--- src/rtl/game_sequencer.sv ---
// Gameplay controller: sequences attract / play / hit / game-over phases and
// owns lives, score, invulnerability timer and dragon length requests.
module game_sequencer #(
    parameter int START_LIVES   = 3,
    parameter int INVULN_FRAMES = 120,
    parameter int FLASH_BIT     = 3
) (
    input  logic       clk,
    input  logic       rst_n,
    input  logic       frame_end,
    input  logic       start_btn,
    input  logic       player_dragon_collision,
    input  logic       sword_dragon_collision,
    input  logic       sheep_dragon_collision,
    output logic [1:0] game_state,
    output logic [1:0] player_lives,
    output logic [7:0] score,
    output logic       game_reset,
    output logic       logic_enable,
    output logic       player_visible,
    output logic [1:0] length_update
);

    localparam logic [1:0] ST_ATTRACT = 2'b00;
    localparam logic [1:0] ST_PLAY    = 2'b01;
    localparam logic [1:0] ST_HIT     = 2'b10;
    localparam logic [1:0] ST_OVER    = 2'b11;

    localparam logic [1:0] LEN_NONE   = 2'b00;
    localparam logic [1:0] LEN_GROW   = 2'b01;
    localparam logic [1:0] LEN_SHRINK = 2'b10;

    localparam logic [1:0] START_LIVES_L = 2'(START_LIVES);
    localparam logic [7:0] INVULN_L      = 8'(INVULN_FRAMES);

    logic [1:0] state_r;
    logic [1:0] lives_r;
    logic [7:0] score_r;
    logic [7:0] timer_r;
    logic       start_prev_r;
    logic       game_reset_r;
    logic       logic_enable_r;
    logic       visible_r;
    logic [1:0] length_update_r;

    logic [1:0] state_s;
    logic [1:0] lives_s;
    logic [7:0] score_s;
    logic [7:0] timer_s;
    logic       start_prev_s;
    logic       game_reset_s;
    logic       logic_enable_s;
    logic       visible_s;
    logic [1:0] length_update_s;
    logic       start_edge_s;
    logic       dead_s;
    logic [7:0] timer_dec_s;

    assign start_edge_s = start_btn & ~start_prev_r;
    assign timer_dec_s  = timer_r - 8'd1;

    // Next-state and per-frame bookkeeping; everything advances only on frame_end.
    always_comb begin
        state_s         = state_r;
        lives_s         = lives_r;
        score_s         = score_r;
        timer_s         = timer_r;
        start_prev_s    = start_prev_r;
        visible_s       = visible_r;
        game_reset_s    = 1'b0;
        length_update_s = LEN_NONE;
        dead_s          = 1'b0;

        if (frame_end) begin
            start_prev_s = start_btn;
            case (state_r)
                ST_ATTRACT, ST_OVER: begin
                    if (start_edge_s) begin
                        state_s      = ST_PLAY;
                        lives_s      = START_LIVES_L;
                        score_s      = 8'd0;
                        game_reset_s = 1'b1;
                        visible_s    = 1'b1;
                    end else begin
                        visible_s    = 1'b1;
                    end
                end
                ST_PLAY: begin
                    if (player_dragon_collision) begin
                        if (lives_r > 2'd1) begin
                            lives_s = lives_r - 2'd1;
                            timer_s = INVULN_L;
                            state_s = ST_HIT;
                        end else begin
                            lives_s   = 2'd0;
                            state_s   = ST_OVER;
                            visible_s = 1'b1;
                            dead_s    = 1'b1;
                        end
                    end else begin
                        visible_s = 1'b1;
                    end
                end
                ST_HIT: begin
                    timer_s = timer_dec_s;
                    if (timer_dec_s == 8'd0) begin
                        state_s   = ST_PLAY;
                        visible_s = 1'b1;
                    end else begin
                        visible_s = ~timer_dec_s[FLASH_BIT];
                    end
                end
                default: begin
                    state_s = ST_ATTRACT;
                end
            endcase

            // Sword beats sheep for the single length request; a fatal hit suppresses both.
            if (((state_r == ST_PLAY) || (state_r == ST_HIT)) && !dead_s) begin
                if (sword_dragon_collision) begin
                    length_update_s = LEN_SHRINK;
                    if (score_r != 8'hFF) begin
                        score_s = score_r + 8'd1;
                    end else begin
                        score_s = score_r;
                    end
                end else if (sheep_dragon_collision) begin
                    length_update_s = LEN_GROW;
                end else begin
                    length_update_s = LEN_NONE;
                end
            end else begin
                length_update_s = LEN_NONE;
            end
        end else begin
            start_prev_s = start_prev_r;
        end

        logic_enable_s = (state_s == ST_PLAY) || (state_s == ST_HIT);
    end

    // State and output registers with asynchronous active-low reset.
    always_ff @(posedge clk or negedge rst_n) begin
        if (!rst_n) begin
            state_r         <= ST_ATTRACT;
            lives_r         <= START_LIVES_L;
            score_r         <= 8'd0;
            timer_r         <= 8'd0;
            start_prev_r    <= 1'b0;
            game_reset_r    <= 1'b0;
            logic_enable_r  <= 1'b0;
            visible_r       <= 1'b1;
            length_update_r <= LEN_NONE;
        end else begin
            state_r         <= state_s;
            lives_r         <= lives_s;
            score_r         <= score_s;
            timer_r         <= timer_s;
            start_prev_r    <= start_prev_s;
            game_reset_r    <= game_reset_s;
            logic_enable_r  <= logic_enable_s;
            visible_r       <= visible_s;
            length_update_r <= length_update_s;
        end
    end

    assign game_state     = state_r;
    assign player_lives   = lives_r;
    assign score          = score_r;
    assign game_reset     = game_reset_r;
    assign logic_enable   = logic_enable_r;
    assign player_visible = visible_r;
    assign length_update  = length_update_r;

endmodule

--- config.mk ---
export PLATFORM = asap7
export DESIGN_NAME = game_sequencer
export DESIGN_NICKNAME = d
export VERILOG_FILES = /design/src/rtl/game_sequencer.sv
export SDC_FILE = /design/constraint.sdc
export NUM_CORES = 1
export LEC_CHECK = 0
export BUFFER_PORTS_ARGS = -buffer_cell BUFx2_ASAP7_75t_R
export CAP_MARGIN = 40
export CELL_PAD_IN_SITES_DETAIL_PLACEMENT = 1
export CELL_PAD_IN_SITES_GLOBAL_PLACEMENT = 1
export CORE_UTILIZATION = 46
export CORNER = BC
export CTS_BUF_LIST = BUFx4_ASAP7_75t_R BUFx8_ASAP7_75t_R BUFx16f_ASAP7_75t_R
export CTS_CLUSTER_DIAMETER = 25
export CTS_CLUSTER_SIZE = 25
export DETAILED_ROUTE_END_ITERATION = 7
export PLACE_DENSITY_LB_ADDON = 0.05
export SYNTH_ARGS = -nofsm -noshare
export SYNTH_HDL_FRONTEND = slang
export SYNTH_SLANG_ARGS = --single-unit
export TNS_END_PERCENT = 30
--- constraint.sdc ---
# times in ps, capacitances in fF
create_clock -name clk -period 230 [get_ports clk]
set_input_delay 23 -clock clk [delete_from_list [all_inputs] [get_ports clk]]
set_output_delay 23 -clock clk [all_outputs]
set_load 1 [all_outputs]
==> impl_metrics.py, run 1 <==
metrics = {
    "clock_network": {
        "cts_root_buf": "BUFx4",
        "cts_setup_buffers": 0,
        "cts_tree": "done",
        "cts_sinks": 26,
        "path_clk_slew_ps": 22,
        "h-tree-depth": 1,
        "clockBufferDepth": 2,
        "cts_buffers": 3,
        "clk_latency_ps": 41,
        "postCtsHoldBufs": 1,
        "ctsResizeCount": 0,
    },
    "setup_path": {
        "worstPathRequired_ps": 258,
        "timing.rr.start": "game_state[1]",
        "ff2ff_path_depth": 5,
        "cp-start-kind": "flop",
        "crit_arrival_ps": 234,
        "r2r_end": "score[5]",
        "regToRegSetupSlack_ps": 24,
        "worstSetupEndpoint": "score[5]",
        "endpoint_kind": "flop",
        "path_class": "reg2reg",
        "crit_start": "game_state[1]",
        "critPathMaxFanout": 10,
    },
    "detailed_routing": {
        "routed_wl_microns": 497,
        "wire_per_inst_microns": 1.84,
        "final_antenna_net_count": 0,
        "wl_m4_microns": 36,
        "drc_errors": 0,
        "dr.max_layer_used": "M5",
        "wl_m2_microns": 187,
        "vias": 1754,
        "drtIter0Drc": 9,
        "wl_m3_microns": 262,
        "first_pass_iters": 4,
        "via_per_inst": 6.50,
    },
    "floorplanning": {
        "start_util_pct": 48.9,
        "num_rows": 25,
        "die_w_microns": 9.10,
        "core-area_sq_um": 47.4,
        "io-pin-count": 24,
        "dieArea_sq_um": 82.8,
        "dieHeight_microns": 9.10,
    },
    "cells_and_area": {
        "design_area_sq_um": 27.4,
        "diodes": 0,
        "utilization_pct": 57.8,
        "area_growth_pct": 18.1,
        "nNetsFinal": 228,
        "drive_gt1_share_pct": 29.1,
    },
    "placed_design": {
        "dpl.hpwl_microns": 392,
        "placed_area_sq_um": 26.8,
        "dp_slack_ps": 30.8,
        "gp_routability_congestion": 0.530,
        "io_buffers": 23,
    },
    "timing": {
        "final_hold_viol_count": 0,
        "finClkSkew_ps": 3.11,
        "worst_slew_pin_slew_ps": 87.8,
        "fin_ws_ps": 24.2,
        "setup-tns-final_ps": 0,
        "period_needed_ps": 206,
        "rsz0062_at_grt": "no",
        "setup_viol": 0,
        "min_period_over_period_pct": 89.5,
        "fmax_mhz": 4860,
        "slew_violations": 0,
        "relSlewSlack_pct": 72.6,
        "whs_ps": 0.0228,
    },
    "logic_synthesis": {
        "synth_area_leaders": "DFFASRHQNx1 43%, AO21x1 7.2%, AND2x2 4.5%",
        "async_flop_share_pct": 100,
        "synth.avg_cell_area_sq_um": 0.134,
        "netlist_area_sq_um": 23.2,
        "ys.flop_type": "DFFASRHQNx1",
        "yosysUniqueCellTypes": 29,
        "synth-seq-cells": 26,
        "yosys_warnings": 1,
        "syn_inst": 173,
        "synth_top_area_share_pct": 42.5,
        "synth.yosys.seq_area_share_pct": 42.5,
        "synth.largest_area_cell": "DFFASRHQNx1",
    },
    "global_route": {
        "grt_pass1_wl_microns": 813,
        "grt-ovfl-total": 0,
        "grt_max_degree": 27,
        "grtUsageTotal_pct": 7.86,
        "grt_pass1_vias": 1662,
    },
    "power_and_ir_drop": {
        "p_per_area_mw_per_mm2": 16400,
        "ir_drop_uv": 3920,
        "p_leak_nw": 14.2,
    },
    "worst_hold_path": {
        "min-delay-path-class": "in2reg",
    },
    "run_status": {
        "outcome": "finished clean",
    },
    "job": {
        "drv_cap": 0,
    },
}
## flip-flops by register name (all words and copies together) (netlist names)
signal          count
logic_enable        1
timer_r             8
start_prev_r        1
game_reset          1
player_lives        2
player_visible      1
length_update       2
game_state          2
score               8
## cells by family (layout without fill, tap and decap cells)
| group | after synthesis | in the layout | synth area share (%) |
|---|---|---|---|
| XOR/XNOR | 2 | 2 | 1.38 |
| flip-flops | 26 | 26 | 42.5 |
| other | 1 | 26 | 0.189 |
| AO/OA/AOI/OAI | 52 | 52 | 24.0 |
| buffers and inverters | 34 | 56 | 8.68 |
| AND/OR/NAND/NOR | 58 | 58 | 23.2 |
## power by group
part | switching (mW) | total [mW] | internal (mW)
clock network | 0.0520 | 0.103 | 0.0511
registers | 0.0364 | 0.210 | 0.174
logic | 0.0669 | 0.136 | 0.0691
total | 0.155 | 0.449 | 0.294
## worst min-delay path by stage
stage          startpoint               to  slack [ps]  depth (start not counted)
6_report        start_btn     start_prev_r        0.02                          2
5_1_grt         start_btn     start_prev_r         0.4                          2
4_1_cts         start_btn     start_prev_r         0.2                          2
3_5_place_dp        rst_n     start_prev_r          39                          1
3_3_place_gp        rst_n     start_prev_r          39                          1
2_1_floorplan       rst_n  player_lives[0]          -3                          0
## routing by layer
| metal | vias up | track usage (%) |
|---|---|---|
| M7 | - | 0 |
| M6 | 0 | 0 |
| M5 | 0 | 1.61 |
| M4 | 16 | 1.54 |
| M3 | 89 | 17.1 |
| M2 | 986 | 17.6 |
| M1 | 663 | - |
## cells in the final DEF, fill, tap and decap left out, drive strengths merged, types with 6 or more instances in the layout
cell and count:
AO21 20, OR4 6, TIEHI 26, NAND2 7, AND2 12, BUF 30, OAI21 8, AND3 10
NOR2 7, DFFASRHQN 26, OR3 6, OA21 8, INV 26, AOI21 6
## cell usage after synthesis, types with 3 or more instances
cell and instances:
OR4x1 6, AND5x1 3, AND3x1 10, AO21x1 19, OA211x2 3, DFFASRHQNx1 26
NOR2x1 7, INVx1 22, OR3x1 6, AOI21x1 6, AOI22x1 3, OAI21x1 8
OA21x2 8, BUFx2 4, AND2x2 12, AND4x1 5, NAND2x1 6
## worst max-delay path: stages, from the launching register on
cell	delay [ps]
DFFASRHQNx1	71
INVx4	15
OR3x1	28
AOI21x1	24
AND5x1	33
AO221x2	17
## area by class of cell
class                           count  area, sq um
Clock buffer                        4        0.481
Fill cell                         372         20.0
Inverter                           26         1.25
Multi-Input combinational cell    112         11.3
Sequential cell                    26         9.86
Tap cell                           50         1.46
Tie cell                           26         1.14
Timing Repair Buffer               26         1.92
## stage by stage
step	power, mW	instances
after global placement	0.346	265
after CTS	0.451	270
after floorplan	0.317	198
after detailed placement	0.351	265
after global routing	0.465	270
final	0.449	270
No activity file was read; power rests on OpenSTA's default activity.
==> run 2, diff against run 1 <==
--- a/config.mk
+++ b/config.mk
@@ -9,7 +9,7 @@
 export CAP_MARGIN = 40
 export CELL_PAD_IN_SITES_DETAIL_PLACEMENT = 1
 export CELL_PAD_IN_SITES_GLOBAL_PLACEMENT = 1
-export CORE_UTILIZATION = 46
+export CORE_UTILIZATION = 49
 export CORNER = BC
 export CTS_BUF_LIST = BUFx4_ASAP7_75t_R BUFx8_ASAP7_75t_R BUFx16f_ASAP7_75t_R
 export CTS_CLUSTER_DIAMETER = 25
==> constraint.sdc (replaced) <==
# times in ps, capacitances in fF
create_clock -name clk -period 243 [get_ports clk]
set_input_delay 24.3 -clock clk [delete_from_list [all_inputs] [get_ports clk]]
set_output_delay 24.3 -clock clk [all_outputs]
set_load 1 [all_outputs]
==> impl_metrics.py, run 2 (synthesis gave the netlist of run 1 again) <==
metrics = {
    "run_status": {
        "outcome": "finished clean",
    },
    "clock_network": {
        "cts_buffers": 3,
        "clockBufferDepth": 2,
        "path_clk_slew_ps": 19,
        "cts_root_buf": "BUFx4",
        "cts_sinks": 26,
        "h-tree-depth": 1,
        "clk_latency_ps": 40,
        "cts_setup_buffers": 0,
        "cts_tree": "done",
    },
    "setup_path": {
        "r2r_end": "score[2]",
        "critPathMaxFanout": 12,
        "worstPathRequired_ps": 270,
        "cp-start-kind": "flop",
        "regToRegSetupSlack_ps": 39,
        "crit_arrival_ps": 231,
        "timing.rr.start": "game_state[0]",
        "crit_start": "game_state[0]",
        "endpoint_kind": "flop",
        "path_class": "reg2reg",
        "ff2ff_path_depth": 5,
    },
    "detailed_routing": {
        "vias": 1741,
        "final_antenna_net_count": 0,
        "drtIter0Drc": 68,
        "via_per_inst": 6.50,
        "wl_m3_microns": 265,
        "drc_errors": 0,
        "wire_per_inst_microns": 1.79,
        "wl_m2_microns": 169,
        "routed_wl_microns": 480,
        "wl_m4_microns": 25,
        "first_pass_iters": 2,
    },
    "floorplanning": {
        "die_w_microns": 8.88,
        "num_rows": 25,
        "dieArea_sq_um": 78.8,
        "core-area_sq_um": 45.9,
        "dieHeight_microns": 8.88,
        "start_util_pct": 50.5,
        "io-pin-count": 24,
    },
    "placed_design": {
        "gp_routability_congestion": 0.563,
        "dp_slack_ps": 43.6,
        "io_buffers": 23,
        "dpl.hpwl_microns": 369,
        "placed_area_sq_um": 26.7,
    },
    "timing": {
        "finClkSkew_ps": 2.01,
        "setup-tns-final_ps": 0,
        "slew_violations": 0,
        "fmax_mhz": 4900,
        "relSlewSlack_pct": 71.3,
        "fin_ws_ps": 39.1,
        "setup_viol": 0,
        "rsz0062_at_grt": "no",
        "worst_slew_pin_slew_ps": 91.7,
        "period_needed_ps": 204,
        "final_hold_viol_count": 0,
        "min_period_over_period_pct": 83.9,
    },
    "global_route": {
        "grt_pass1_wl_microns": 784,
        "grt_max_degree": 27,
        "grt-ovfl-total": 0,
        "grt_pass1_vias": 1714,
        "grtUsageTotal_pct": 7.72,
    },
    "cells_and_area": {
        "drive_gt1_share_pct": 28.4,
        "nNetsFinal": 227,
        "nFillCells": 357,
        "ff_latch_area_sq_um": 9.86,
        "utilization_pct": 59.0,
        "area_growth_pct": 17.0,
        "final_cell_mix": "26 x DFFASRHQNx1, 26 x TIEHIx1, 24 x BUFx2",
        "multi_input_area_sq_um": 11.3,
        "diodes": 0,
        "design_area_sq_um": 27.1,
    },
    "power_and_ir_drop": {
        "combPwrFrac_pct": 31.8,
        "swShare_pct": 35.9,
        "ir_drop_uv": 3110,
        "p_sw_mw": 0.145,
        "p_per_area_mw_per_mm2": 14900,
        "power.internal_mw": 0.260,
        "finalPower_mw": 0.405,
        "p_clk_share_pct": 18.8,
        "seqPwrFrac_pct": 49.5,
        "p_leak_nw": 14.0,
    },
    "worst_hold_path": {
        "hp-start": "start_btn",
        "hold_depth": 2,
        "min_to": "start_prev_r",
        "min-delay-path-class": "in2reg",
    },
    "job": {
        "drv_cap": 0,
    },
}
[run 2: changes by cell type in the layout (fill, tap and decap cells not counted), sizes merged]
cell / change
BUF: -2
[run 2: cell type report]
cell class | instances | area share [%]
Multi-Input combinational cell | 112 | 41.6
Sequential cell | 26 | 36.3
Timing Repair Buffer | 25 | 6.77
Tap cell | 50 | 5.38
Inverter | 26 | 4.62
Tie cell | 26 | 4.19
Clock buffer | 3 | 1.13
[run 2: per-layer routing]
metal / part of all wire, % / vias to the layer above / GRT usage (%)
M2: 35 / 985 / 15.5
M3: 55 / 76 / 17.6
M6: 0 / 0 / 0
M5: 4.0 / 0 / 2.66
M7: 0 / - / 0
M1: - / 660 / -
M4: 5.2 / 20 / 1.43
[run 2: through the flow]
step	instances	hold slack (ps)
after CTS	268	1.46
after detailed placement	264	40.4
after global placement	264	40.6
after floorplan	198	-1.49
final	268	2.70
after global routing	268	2.03
[run 2: worst max-delay path by stage]
stage | to | slack, ps | cells past startpoint
after floorplan | score[5] | 66 | 5
after global placement | score[2] | 47 | 5
after detailed placement | score[2] | 44 | 5
after CTS | score[2] | 40 | 5
after global routing | score[2] | 35 | 5
final | score[2] | 39 | 5
[run 2: worst max-delay path, stage by stage (launching register included)]
cell         delay, ps
DFFASRHQNx1         74
AND2x2              27
OA211x2             30
NAND2x2             21
OA21x2              20
AND3x1              17
[run 2: power by group through the flow]
stage / registers (mW) / logic, mW / clock network [mW]
floorplan: 0.198 / 0.102 / 0
global placement: 0.203 / 0.125 / 0
detailed placement: 0.204 / 0.128 / 0
CTS: 0.200 / 0.129 / 0.0763
global route: 0.202 / 0.135 / 0.0810
finish: 0.200 / 0.129 / 0.0760
[run 2: repair_timing]
item                       4_1_cts  5_1_grt
setup endpoints to repair        0        0
hold buffers                     1        0
gates resized for setup          0        0
hold endpoints to repair        23        0
==> run 3, diff against run 2 <==
--- a/config.mk
+++ b/config.mk
@@ -5,11 +5,12 @@
 export SDC_FILE = /design/constraint.sdc
 export NUM_CORES = 1
 export LEC_CHECK = 0
+export ABC_AREA = 1
 export BUFFER_PORTS_ARGS = -buffer_cell BUFx2_ASAP7_75t_R
 export CAP_MARGIN = 40
 export CELL_PAD_IN_SITES_DETAIL_PLACEMENT = 1
 export CELL_PAD_IN_SITES_GLOBAL_PLACEMENT = 1
-export CORE_UTILIZATION = 49
+export CORE_UTILIZATION = 42
 export CORNER = BC
 export CTS_BUF_LIST = BUFx4_ASAP7_75t_R BUFx8_ASAP7_75t_R BUFx16f_ASAP7_75t_R
 export CTS_CLUSTER_DIAMETER = 25
==> constraint.sdc (replaced) <==
# times in ps, capacitances in fF
create_clock -name clk -period 160 [get_ports clk]
set_input_delay 16 -clock clk [delete_from_list [all_inputs] [get_ports clk]]
set_output_delay 16 -clock clk [all_outputs]
set_load 1 [all_outputs]
==> impl_metrics.py, run 3 <==
metrics = {
    "clock_network": {
        "cts_sinks": 26,
        "path_clk_slew_ps": 21,
        "clk_latency_ps": 41,
        "h-tree-depth": 1,
        "cts_root_buf": "BUFx4",
        "cts_tree": "done",
        "cts_buffers": 3,
        "clockBufferDepth": 2,
    },
    "global_route": {
        "grt-ovfl-total": 0,
        "grt_pass1_wl_microns": 891,
        "grt_pass1_vias": 1942,
        "grt_max_degree": 18,
        "grtUsageTotal_pct": 7.73,
    },
    "placed_design": {
        "gp_routability_congestion": 0.563,
        "io_buffers": 23,
        "dpl.hpwl_microns": 425,
        "dp_slack_ps": -35.4,
    },
    "logic_synthesis": {
        "synth-seq-cells": 26,
        "synth_top_area_share_pct": 40.7,
        "synth.yosys.seq_area_share_pct": 40.7,
        "netlist_area_sq_um": 24.2,
        "synth.largest_area_cell": "DFFASRHQNx1",
        "yosysUniqueCellTypes": 27,
        "async_flop_share_pct": 100,
        "synth_common_cells": "27 x INVx1, 26 x DFFASRHQNx1, 22 x NAND2x1",
        "synth.avg_cell_area_sq_um": 0.136,
        "ys.flop_type": "DFFASRHQNx1",
        "yosysMostFrequentCell": "INVx1",
        "synth_area_leaders": "DFFASRHQNx1 41%, NAND2x1 7.9%, NOR2x1 7.2%",
        "yosys_warnings": 1,
        "syn_inst": 178,
    },
    "worst_hold_path": {
        "min-delay-path-class": "in2reg",
        "hold_depth": 3,
    },
    "floorplanning": {
        "die_w_microns": 9.60,
        "dieArea_sq_um": 92.1,
        "num_rows": 27,
        "dieHeight_microns": 9.60,
        "core-area_sq_um": 55.1,
        "io-pin-count": 24,
        "start_util_pct": 44.0,
    },
    "detailed_routing": {
        "drtIter0Drc": 21,
        "final_antenna_net_count": 0,
        "via_per_inst": 5.70,
        "drc_errors": 0,
        "wire_per_inst_microns": 1.54,
        "routed_wl_microns": 540,
        "first_pass_iters": 2,
        "vias": 2000,
    },
    "setup_path": {
        "critPathMaxFanout": 6,
        "cp-start-kind": "flop",
        "crit_start": "game_state[1]",
        "crit_arrival_ps": 229,
        "worstPathRequired_ps": 198,
        "worstSetupEndpoint": "score[0]",
        "r2r_end": "score[0]",
        "path_class": "reg2reg",
        "regToRegSetupSlack_ps": -31,
        "timing.rr.start": "game_state[1]",
        "ff2ff_path_depth": 11,
        "endpoint_kind": "flop",
    },
    "timing": {
        "fmax_mhz": 5240,
        "slew_violations": 0,
        "rsz0062_at_grt": "yes",
        "period_needed_ps": 191,
        "finClkSkew_ps": 2.77,
        "fin_ws_ps": -31.0,
        "min_period_over_period_pct": 119,
        "worst_slew_pin_slew_ps": 56.6,
        "setup_viol": 23,
        "relSlewSlack_pct": 82.3,
        "final_hold_viol_count": 0,
    },
    "cells_and_area": {
        "diodes": 0,
        "area_growth_pct": 46.6,
        "final_cell_mix": "56 x BUFx3, 31 x BUFx2, 26 x DFFASRHQNx1, 26 x TIEHIx1, 24 x INVx1",
        "drive_gt1_share_pct": 44.8,
        "nNetsFinal": 305,
        "utilization_pct": 64.4,
        "layout.cells.most_common": "BUFx3",
    },
    "run_status": {
        "violations": "negative setup slack",
        "outcome": "finished with violations",
    },
    "power_and_ir_drop": {
        "p_per_area_mw_per_mm2": 42000,
        "ir_drop_uv": 11200,
        "p_leak_nw": 20.7,
    },
    "job": {
        "drv_cap": 0,
    },
}
==> run 3: changes by cell type after synthesis, sizes merged, moves of 6 or more <==
cell   change
NAND2     +21
NOR2      +14
AND2       -6
BUF        -6
OR3        -6
OR4        -6
==> run 3: critical path: stages, from the launching register on <==
cell,delay (ps)
DFFASRHQNx1,45
BUFx6f,17
INVx6,6
NAND2x2,8
OAI21x1,14
NAND2x2,13
NOR2x2,11
NAND2x2,10
OAI21x1,17
BUFx6f,22
NAND2x1,12
OAI21x1,9
==> run 3: worst min path at each step <==
stage	from	end	slack, ps
after global routing	sword_dragon_collision	length_update[0]	3
final	sword_dragon_collision	length_update[0]	2
after global placement	sheep_dragon_collision	length_update[0]	29
after CTS	sword_dragon_collision	length_update[0]	0.3
after detailed placement	sheep_dragon_collision	length_update[0]	30
after floorplan	rst_n	player_lives[0]	-10
==> run 3: cell type report <==
cell class              count  area (sq um)
clock buffers               4         0.481
fillers                   446          19.6
inverters                  30          1.50
multi-input cells         119          13.1
flip-flops and latches     26          9.86
well taps                  54          1.57
tie cells                  26          1.14
repair buffers             92          7.89
==> run 3: through the flow <==
stage	hold WS, ps	total power [mW]	cells	TNS [ps]	instance area [sq um]
floorplan	-9.79	0.919	203	-890	25.3
global placement	29.3	1.26	331	-442	33.2
detailed placement	30.3	1.28	331	-541	33.2
CTS	0.259	1.47	348	-417	35.2
global route	2.54	1.55	351	-582	35.5
finish	2.01	1.49	351	-460	35.5
==> run 3: power breakdown <==
| group | leakage [nW] | switching [mW] | internal [mW] |
|---|---|---|---|
| combinational | 17.4 | 0.473 | 0.503 |
| sequential | 2.93 | 0.0512 | 0.316 |
| clock | 0.381 | 0.0754 | 0.0735 |
| total | 20.7 | 0.599 | 0.893 |
==> run 3: cell families after synthesis <==
kind of cell           Yosys count  synth area share (%)
AO/OA/AOI/OAI                   48                  21.9
other                            1                 0.181
XOR/XNOR                         5                  3.31
buffers and inverters           32                  6.80
flip-flops                      26                  40.7
AND/OR/NAND/NOR                 66                  27.1
==> run 3: routing by layer <==
layer	global-route usage [%]	wire [microns]	vias up
M7	0	0	-
M6	0	0	0
M3	16.8	281	78
M2	17.2	210	1129
M4	1.73	38	13
M1	-	-	780
M5	1.62	10	0
==> run 3: what timing repair did <==
action | in CTS | in global routing
hold buffers | 9 | 0
pin swaps | 4 | 6
cloned | 0 | 0
endpoints found under the setup margin | 22 | 24
gates resized for setup | 10 | 4
setup buffers | 4 | 3
hold endpoints to repair | 26 | 0
